`config.mk`:
```
export PLATFORM = ihp-sg13g2
export DESIGN_NAME = uart_rx
export DESIGN_NICKNAME = d
export VERILOG_FILES = /design/src/rtl/uart_pkg.sv /design/src/rtl/uart_rx_sync2.sv /design/src/rtl/uart_rx.sv
export SDC_FILE = /design/constraint.sdc
export NUM_CORES = 1
export LEC_CHECK = 0
export BUFFER_PORTS_ARGS = -buffer_cell sg13g2_buf_4
export CORE_UTILIZATION = 50
export DETAILED_ROUTE_END_ITERATION = 16
export GPL_ROUTABILITY_DRIVEN = 1
export HOLD_SLACK_MARGIN = 0.03
export MAX_ROUTING_LAYER = Metal4
export PLACE_DENSITY_LB_ADDON = 0.12
export SLEW_MARGIN = 10
export SYNTH_ARGS = -nofsm -noshare
export SYNTH_HDL_FRONTEND = slang
export SYNTH_SLANG_ARGS = --single-unit
```
`constraint.sdc`:
```
create_clock -name clock -period 1.6 [get_ports clock]
set_clock_uncertainty 0.2 [all_clocks]
set_input_delay 0.24 -clock clock [delete_from_list [all_inputs] [get_ports clock]]
set_output_delay 0.24 -clock clock [all_outputs]
set_load 0.01 [all_outputs]
```
`src/rtl/uart_pkg.sv`:
```
// Shared UART definitions: receiver state encoding and frame/baud constants
// used by both the transmitter and receiver sides.
package uart_pkg;

    typedef enum logic [2:0] {
        IDLE,
        START,
        DATA,
        PARITY,
        STOP
    } uart_rx_state_t;

    localparam int UART_DEFAULT_CLKS_PER_BIT = 104;
    localparam int UART_DATA_BITS            = 8;

endpackage

```
`src/rtl/uart_rx_sync2.sv`:
```
// Generic two-flop synchronizer; RST_VAL sets the value both flops reset to.
module sync2 #(
    parameter logic RST_VAL = 1'b1
) (
    input  logic clock,
    input  logic reset,
    input  logic d,
    output logic q
);

    logic meta_reg;
    logic sync_reg;

    always_ff @(posedge clock or posedge reset) begin
        if (reset) begin
            meta_reg <= RST_VAL;
            sync_reg <= RST_VAL;
        end else begin
            meta_reg <= d;
            sync_reg <= meta_reg;
        end
    end

    assign q = sync_reg;

endmodule

```
`src/rtl/uart_rx.sv`:
```
// UART receiver: 8N1 (or 8E1 with UART_RX_PARITY_EN defined) into a one-entry
// holding register with valid/rd handshake and sticky overrun.
module uart_rx
    import uart_pkg::*;
#(
    parameter int CLKS_PER_BIT = UART_DEFAULT_CLKS_PER_BIT
) (
    input  logic                      clock,
    input  logic                      reset,
    input  logic                      uartRxPin,
    input  logic                      rd,
    output logic [UART_DATA_BITS-1:0] data,
    output logic                      valid,
    output logic                      frameErr,
    output logic                      overrun
`ifdef UART_RX_PARITY_EN
    ,
    output logic                      parityErr
`endif
);

    localparam int CW = $clog2(CLKS_PER_BIT);
    localparam logic [CW-1:0] FULL_RELOAD = CW'(CLKS_PER_BIT - 1);
    // The edge is seen two clocks after the pin, so START loads half a bit minus one.
    localparam logic [CW-1:0] HALF_RELOAD = CW'(CLKS_PER_BIT / 2 - 1);
    localparam logic [2:0]    LAST_BIT    = 3'(UART_DATA_BITS - 1);

    logic rx_sync;

    sync2 #(.RST_VAL(1'b1)) u_sync (
        .clock (clock),
        .reset (reset),
        .d     (uartRxPin),
        .q     (rx_sync)
    );

    uart_rx_state_t            state_reg, state_next;
    logic [CW-1:0]             cnt_reg, cnt_next;
    logic [2:0]                bit_idx_reg, bit_idx_next;
    logic [UART_DATA_BITS-1:0] shift_reg, shift_next;
    logic                      stop_bit_reg, stop_bit_next;
    logic                      load_reg, load_next;
    logic                      prev_reg;
`ifdef UART_RX_PARITY_EN
    logic                      par_err_reg, par_err_next;
`endif

    logic [UART_DATA_BITS-1:0] data_reg;
    logic                      valid_reg;
    logic                      frame_err_reg;
    logic                      overrun_reg;
`ifdef UART_RX_PARITY_EN
    logic                      parity_err_reg;
`endif

    always_ff @(posedge clock or posedge reset) begin
        if (reset) begin
            state_reg    <= IDLE;
            cnt_reg      <= '0;
            bit_idx_reg  <= '0;
            shift_reg    <= '0;
            stop_bit_reg <= 1'b0;
            load_reg     <= 1'b0;
            prev_reg     <= 1'b1;
`ifdef UART_RX_PARITY_EN
            par_err_reg  <= 1'b0;
`endif
        end else begin
            state_reg    <= state_next;
            cnt_reg      <= cnt_next;
            bit_idx_reg  <= bit_idx_next;
            shift_reg    <= shift_next;
            stop_bit_reg <= stop_bit_next;
            load_reg     <= load_next;
            prev_reg     <= rx_sync;
`ifdef UART_RX_PARITY_EN
            par_err_reg  <= par_err_next;
`endif
        end
    end

    always_comb begin
        state_next    = state_reg;
        cnt_next      = cnt_reg;
        bit_idx_next  = bit_idx_reg;
        shift_next    = shift_reg;
        stop_bit_next = stop_bit_reg;
        load_next     = 1'b0;
`ifdef UART_RX_PARITY_EN
        par_err_next  = par_err_reg;
`endif
        case (state_reg)
            IDLE: begin
                if (prev_reg && !rx_sync) begin
                    state_next = START;
                    cnt_next   = HALF_RELOAD;
                end
            end
            START: begin
                if (cnt_reg != '0) begin
                    cnt_next = cnt_reg - 1'b1;
                end else if (rx_sync) begin
                    state_next = IDLE;
                end else begin
                    state_next   = DATA;
                    cnt_next     = FULL_RELOAD;
                    bit_idx_next = '0;
                end
            end
            DATA: begin
                if (cnt_reg != '0) begin
                    cnt_next = cnt_reg - 1'b1;
                end else begin
                    shift_next = {rx_sync, shift_reg[UART_DATA_BITS-1:1]};
                    cnt_next   = FULL_RELOAD;
                    if (bit_idx_reg == LAST_BIT) begin
`ifdef UART_RX_PARITY_EN
                        state_next = PARITY;
`else
                        state_next = STOP;
`endif
                    end else begin
                        bit_idx_next = bit_idx_reg + 3'd1;
                    end
                end
            end
`ifdef UART_RX_PARITY_EN
            PARITY: begin
                if (cnt_reg != '0) begin
                    cnt_next = cnt_reg - 1'b1;
                end else begin
                    par_err_next = (^shift_reg) ^ rx_sync;
                    cnt_next     = FULL_RELOAD;
                    state_next   = STOP;
                end
            end
`endif
            STOP: begin
                if (cnt_reg != '0) begin
                    cnt_next = cnt_reg - 1'b1;
                end else begin
                    // Hand the frame to the holding register next cycle; no stop-bit wait.
                    stop_bit_next = rx_sync;
                    load_next     = 1'b1;
                    state_next    = IDLE;
                end
            end
            default: state_next = IDLE;
        endcase
    end

    always_ff @(posedge clock or posedge reset) begin
        if (reset) begin
            data_reg       <= '0;
            valid_reg      <= 1'b0;
            frame_err_reg  <= 1'b0;
            overrun_reg    <= 1'b0;
`ifdef UART_RX_PARITY_EN
            parity_err_reg <= 1'b0;
`endif
        end else if (load_reg) begin
            if (!valid_reg || rd) begin
                data_reg       <= shift_reg;
                frame_err_reg  <= ~stop_bit_reg;
                valid_reg      <= 1'b1;
`ifdef UART_RX_PARITY_EN
                parity_err_reg <= par_err_reg;
`endif
            end else begin
                overrun_reg <= 1'b1;
            end
        end else if (rd && valid_reg) begin
            valid_reg   <= 1'b0;
            overrun_reg <= 1'b0;
        end
    end

    assign data      = data_reg;
    assign valid     = valid_reg;
    assign frameErr  = frame_err_reg;
    assign overrun   = overrun_reg;
`ifdef UART_RX_PARITY_EN
    assign parityErr = parity_err_reg;
`endif

endmodule

```
==> summary.md, run 1 <==
* **Post-DP HPWL** 3180 um
* **Post-route DRC** 0
* **overall track demand over capacity in global routing** 7.53%
* **clock latency at the later pin of the worst-skew pair** 0.22 ns
* **Post-layout nets** 195
* **root buf cell** sg13g2_buf_4
* **Worst-path clk slew** 0.04 ns
* **proportion of power drawn by flip-flops and latches** 65.8%
* **power density relative to cell area** 617 mW/mm2
* **final period demand of the worst path** 1.48 ns
* **count of cells resized by post-cts repair** 0
* **IO buf count** 14
* **Post-Route WL** 4360 um
* **status** finished, final reports clean
* **Die Span X** 114 um
* **Core ar.** 0.00591 mm2
* **net count after synthesis** 160
* **endpoint of the lowest-slack register-to-register path** shift_reg[5]
* **die area** 0.0130 mm2
* **proportion of layout cells with a drive suffix above 1** 15.6%
* **post-placement cell area** 0.00331 mm2
* **antenna diode count** 0
* **postcts setup bufs** 0
* **leftover overflow at the end of global routing** 0
* **RR Startpoint** cnt_reg[1]
* **Mapped Area** 0.00311 mm2
* **antenna violations before repair** 0
* **vertical die dimension** 114 um
* **fraction of power spent switching nets** 20.5%
* **max-slew violation count** 0
* **Worst setup EP type** flip-flop
* **switching component of the power** 0.444 mW
* **first-pass iteration count of the detailed router** 4
* **largest buffer count on any clock path** 2
* **internal power contribution** 1.72 mW
* **highest net fanout along the worst path** 8
* **Starting DRT DRC Count** 74
* **final sum of negative setup slack** 0 ns
* **Max VDD drop** 0.00473 V
* **Via density** 6.11
* **first-pass GRT wire length** 7600 um
* **Critical Path Start Type** flip-flop
* **portion of total power attributed to combinational logic** 14.7%
* **timing endpoint of the critical path** shift_reg[5]
* **endpoint required time on the critical path** 1.51 ns
* **via count of the first global-routing pass** 1295
* **top library cells by usage in the layout, fill and taps aside** sg13g2_dfrbpq_1, sg13g2_buf_4, sg13g2_mux2_1
* **end-of-flow core utilization** 59.3%
* **post-synthesis instance total** 156
* **wire length per cell after detailed routing** 22.7 um
* **Critical Setup Path Class** reg2reg
* **reg2reg path depth** 5
* **well-tap cell count** 0
* **maximum capacitance violations** 0
* **setup violation total in the final timing report** 0
* **number of library cell types mapped by synthesis** 30
* **largest net degree at the start of global routing** 9
* **Post-Synthesis Mean Instance Area** 19.9 um2
* **Critical path origin** cnt_reg[1]
* **total of flip-flops plus latches after synthesis** 37
* **worst hold margin** 0.0809 ns
* **most frequent standard cell in the layout excluding fill and tap cells** sg13g2_dfrbpq_1
* **clock sinks** 37
* **starting density of the core** 52.6%
* **number of buffers created by CTS** 9
* **total power draw** 2.17 mW
* **weighted congestion at the end of routability-driven global placement** 0.533
* **final clock period utilization by the worst path** 92.6%
* **unrepaired setup endpoints after global routing** no
* **Non-Filler Cell Area, Final** 0.00351 mm2
* **quantity of hold-fixing buffers added after cts** 3
* **worst path arrival time** 1.39 ns
* **Top Ports** 15
* **slew at the pin closest to its max-slew limit** 0.486 ns
* **max-fanout violation count** 0
* **filler instances** 313
* **type of the tightest min-delay check** reg2reg
* **Peak Freq** 675 MHz
* **fraction of power consumed by the clock network** 19.5%
* **detailed-route via count** 1174
* **reg-to-reg setup timing slack** 0.12 ns
* **# rows** 20
* **post-route ant nets** 0
* **CTS tree** done
* **number of endpoints with negative hold slack in the final report** 0
* **area overhead of the layout relative to synthesis** 12.8%
* **reported leakage power** 170 nW
* **number of H-tree levels** 3
* **Syn. warnings** 1
* **Worst slew margin** 80.6%
* **sequential share of the synthesized area** 58.3%
## worst min path at each step
stage,slack (ns),to,depth (start not counted),startpoint
final,0.08,prev_reg,0,u_sync.q
after global routing,0.10,prev_reg,0,u_sync.q
after CTS,0.08,prev_reg,0,u_sync.q
after detailed placement,-0.01,u_sync.q,0,u_sync.meta_reg
after global placement,-0.01,u_sync.q,0,u_sync.meta_reg
after floorplan,-0.02,u_sync.q,0,u_sync.meta_reg
## worst max-delay path, stage by stage, from the launching register on
cell and delay [ns]:
sg13g2_dfrbpq_1 0.23, sg13g2_nor4_2 0.24, sg13g2_and2_1 0.19, sg13g2_nand2b_1 0.14, sg13g2_buf_1 0.20, sg13g2_mux2_1 0.16
## synth_stat cells
cell type        number  area, um2
sg13g2_a21o_1         5       63.5
sg13g2_a21oi_1        7       63.5
sg13g2_a21oi_2        1       14.5
sg13g2_a221oi_1       1       14.5
sg13g2_a22oi_1        3       32.5
sg13g2_and2_1         2       18.1
sg13g2_and4_1         1       14.5
sg13g2_buf_1          1       7.26
sg13g2_buf_16         1       45.4
sg13g2_buf_2          1       9.07
sg13g2_buf_4          3       43.5
sg13g2_dfrbpq_1      37       1810
sg13g2_inv_1         11       59.9
sg13g2_mux2_1        17        308
sg13g2_mux2_2         1       20.0
sg13g2_nand2_1       11       79.8
sg13g2_nand2_2        1       10.9
sg13g2_nand2b_1       7       63.5
sg13g2_nand3_1        6       54.4
sg13g2_nand4_1        1       10.9
sg13g2_nor2_1         5       36.3
sg13g2_nor2_2         1       10.9
sg13g2_nor2b_1        4       36.3
sg13g2_nor3_1         5       45.4
sg13g2_nor4_1         2       21.8
sg13g2_nor4_2         1       21.8
sg13g2_o21ai_1       16        145
sg13g2_or2_1          2       18.1
sg13g2_or4_1          1       14.5
sg13g2_xor2_1         1       14.5
## cell type report
| type | count | area, um2 | area share (%) |
|---|---|---|---|
| Inverter | 11 | 59.9 | 1.71 |
| Timing Repair Buffer | 30 | 356 | 10.1 |
| Clock buffer | 9 | 131 | 3.72 |
| Clock inverter | 3 | 16.3 | 0.465 |
| Multi-Input combinational cell | 102 | 1130 | 32.3 |
| Sequential cell | 37 | 1810 | 51.7 |
## stage by stage
stage          setup WS [ns]  std cells
2_1_floorplan          0.309        156
3_3_place_gp           0.152        177
3_5_place_dp           0.121        177
4_1_cts                0.105        192
5_1_grt              0.00400        192
6_report               0.119        192
## power groups by stage
stage / sequential (mW) / combinational (mW) / clock (mW)
after floorplan: 1.42 / 0.268 / 0
after global placement: 1.43 / 0.310 / 0
after detailed placement: 1.44 / 0.310 / 0
after CTS: 1.42 / 0.319 / 0.434
after global routing: 1.43 / 0.359 / 0.471
final: 1.42 / 0.319 / 0.422
## kinds of logic (layout without fill, tap and decap cells)
logic type,Yosys count,after routing,share of synthesized area [%]
AO/OA/AOI/OAI,33,33,10.7
buffers and inverters,17,53,5.31
AND/OR/NAND/NOR,50,50,14.7
XOR/XNOR,1,1,0.466
multiplexers,18,18,10.6
flip-flops,37,37,58.3
## layer usage
layer / track usage, % / vias up / part of all wire (%) / wire length [um]
Metal4: 0 / 0 / 1.4 / 60
Metal3: 8.56 / 14 / 44 / 1900
Metal1: - / 643 / - / -
Metal2: 13.7 / 517 / 55 / 2400
Metal5: - / - / 0 / 0
Note: power is estimated with default switching activity, not from simulation.
==> run 2: changes to the inputs <==
--- a/config.mk
+++ b/config.mk
@@ -7,5 +7,5 @@
 export LEC_CHECK = 0
 export BUFFER_PORTS_ARGS = -buffer_cell sg13g2_buf_4
-export CORE_UTILIZATION = 50
+export CORE_UTILIZATION = 58
 export DETAILED_ROUTE_END_ITERATION = 16
 export GPL_ROUTABILITY_DRIVEN = 1
==> constraint.sdc (replaced) <==
create_clock -name clock -period 1.6 [get_ports clock]
set_clock_uncertainty 0.2 [all_clocks]
set_input_delay 0.32 -clock clock [delete_from_list [all_inputs] [get_ports clock]]
set_output_delay 0.32 -clock clock [all_outputs]
set_load 0.01 [all_outputs]
==> summary.md, run 2 (same netlist as run 1, synthesis figures left out) <==
* **status** finished, final reports clean, unchanged
* **Worst slew margin** 80.4%, was 80.6%
* **slew at the pin closest to its max-slew limit** 0.493 ns, was 0.486 ns
* **weighted congestion at the end of routability-driven global placement** 0.569, was 0.533
* **Via density** 6.44, was 6.11
* **Die Span X** 108 um, was 114 um
* **Core ar.** 0.00524 mm2, was 0.00591 mm2
* **post-route ant nets** 0, unchanged
* **reg-to-reg setup timing slack** 0.08 ns, was 0.12 ns
* **top library cells by usage in the layout, fill and taps aside** sg13g2_dfrbpq_1, sg13g2_buf_4, sg13g2_mux2_1, unchanged
* **root buf cell** sg13g2_buf_4, unchanged
* **count of cells along the worst hold path** 0, unchanged
* **slowest CP cell** sg13g2_a221oi_1, was sg13g2_nor4_2
* **final period demand of the worst path** 1.52 ns, was 1.48 ns
* **final clock period utilization by the worst path** 94.8%, was 92.6%
* **max-slew violation count** 0, unchanged
* **largest buffer count on any clock path** 2, unchanged
* **CTS tree** done, unchanged
* **max-fanout violation count** 0, unchanged
* **vertical die dimension** 108 um, was 114 um
* **well-tap cell count** 0, unchanged
* **clock latency at the later pin of the worst-skew pair** 0.22 ns, about the same
* **maximum capacitance violations** 0, unchanged
* **antenna violations before repair** 0, unchanged
* **Top Ports** 15, unchanged
* **Post-layout nets** 195, unchanged
* **endpoint of the lowest-slack register-to-register path** cnt_reg[4], was shift_reg[5]
* **stage delay of the slowest cell on the critical path** 0.44 ns, was 0.24 ns
* **antenna diode count** 0, unchanged
* **area overhead of the layout relative to synthesis** 12.2%, was 12.8%
* **die area** 0.0117 mm2, was 0.0130 mm2
* **# rows** 19, was 20
* **Critical Setup Path Class** reg2reg, unchanged
* **Worst Path Buf+Inv** 1, unchanged
* **number of endpoints with negative hold slack in the final report** 0, unchanged
* **first-pass GRT wire length** 7470 um, was 7600 um
* **IO buf count** 14, unchanged
* **leftover overflow at the end of global routing** 0, unchanged
* **path length in cells of the critical path** 5, unchanged
* **setup violation total in the final timing report** 0, unchanged
* **proportion of layout cells with a drive suffix above 1** 15.1%, was 15.6%
* **Worst setup EP type** flip-flop, unchanged
* **Post-route DRC** 0, unchanged
* **CP Cell Sequence** buf_1 -> nor3_1 -> a221oi_1 -> a21oi_1 -> a21o_1, was nor4_2 -> and2_1 -> nand2b_1 -> buf_1 -> mux2_1
* **reg2reg path depth** 5, unchanged
* **filler instances** 242, was 313
* **postcts setup bufs** 0, unchanged
* **Worst-path clk slew** 0.04 ns, about the same
* **clock sinks** 37, unchanged
* **highest net fanout along the worst path** 8, unchanged
* **worst path arrival time** 1.43 ns, was 1.39 ns
* **type of the tightest min-delay check** reg2reg, unchanged
* **Starting DRT DRC Count** 111, was 74
* **largest net degree at the start of global routing** 9, unchanged
* **Critical Path Start Type** flip-flop, unchanged
* **final sum of negative setup slack** 0 ns, unchanged
* **unrepaired setup endpoints after global routing** no, unchanged
* **number of H-tree levels** 3, unchanged
* **reported leakage power** 132 nW, was 170 nW
* **Non-Filler Cell Area, Final** 0.00349 mm2, was 0.00351 mm2
* **post-placement cell area** 0.00331 mm2, unchanged
* **power density relative to cell area** 620 mW/mm2, was 617 mW/mm2
* **Post-DP HPWL** 3260 um, was 3180 um
* **cell class contributing the biggest share of worst-path delay** compound AO/OA/AOI/OAI gates, was simple AND/OR/NAND/NOR gates
* **quantity of hold-fixing buffers added after cts** 2, was 3
* **count of cells resized by post-cts repair** 0, unchanged
* **most frequent standard cell in the layout excluding fill and tap cells** sg13g2_dfrbpq_1, unchanged
* **endpoint of the worst hold-timing path** prev_reg, unchanged
* **via count of the first global-routing pass** 1259, was 1295
* **Max VDD drop** 0.00422 V, was 0.00473 V
* **wire length per cell after detailed routing** 23.0 um, was 22.7 um
* **number of buffers created by CTS** 9, unchanged
* **first-pass iteration count of the detailed router** 4, unchanged
* **RR Startpoint** state_reg[1], was cnt_reg[1]
* **endpoint required time on the critical path** 1.51 ns, about the same
* **Peak Freq** 659 MHz, was 675 MHz
* **starting density of the core** 59.4%, was 52.6%
* **overall track demand over capacity in global routing** 7.97%, was 7.53%
* **Post-Route WL** 4410 um, was 4360 um
* **detailed-route via count** 1236, was 1174
* **Hold Crit Start** u_sync.q, unchanged
[run 2: changes by cell type in the layout (fill, tap and decap cells not counted)]
cell	delta
sg13g2_buf_1	+2
sg13g2_buf_4	-1
sg13g2_dlygate4sd3_1	-1
[run 2: per-stage QoR]
stage	utilization, %	cells	setup WS [ns]	hold slack, ns	power [mW]
detailed placement	63.2	178	0.128	-0.0121	1.75
global placement	63.2	178	0.167	-0.00925	1.74
global route	66.7	192	0.00935	0.0527	2.26
CTS	66.7	192	0.119	0.0664	2.18
finish	66.7	192	0.0832	0.0719	2.17
floorplan	-	156	0.229	-0.0164	1.69
[run 2: final cells by class]
cell class              count  area, um2  share of cell area (%)
flip-flops and latches     37       1810                    51.9
repair buffers             30        339                    9.71
inverters                  11       59.9                    1.71
multi-input cells         102       1130                    32.5
clock buffers               9        131                    3.74
clock inverters             3       16.3                   0.468
[run 2: metal layers]
| metal | vias to the layer above | wire length, um | global-route usage, % |
|---|---|---|---|
| Metal5 | - | 0 | - |
| Metal4 | 0 | 134 | 0 |
| Metal3 | 38 | 1900 | 8.81 |
| Metal2 | 551 | 2370 | 14.8 |
| Metal1 | 647 | - | - |
[run 2: power breakdown]
group | switching [mW] | total, mW | internal [mW]
Combinational | 0.188 | 0.329 | 0.141
Clock | 0.200 | 0.411 | 0.211
Sequential | 0.0637 | 1.42 | 1.36
Total | 0.452 | 2.17 | 1.71
[run 2: how the worst max path moves through the flow]
stage / slack, ns / from / endpoint
finish: 0.08 / state_reg[1] / cnt_reg[4]
global route: 0.009 / state_reg[1] / cnt_reg[1]
CTS: 0.12 / cnt_reg[0] / shift_reg[0]
detailed placement: 0.13 / state_reg[1] / cnt_reg[4]
global placement: 0.17 / cnt_reg[1] / shift_reg[0]
floorplan: 0.23 / reset / bit_idx_reg[0]
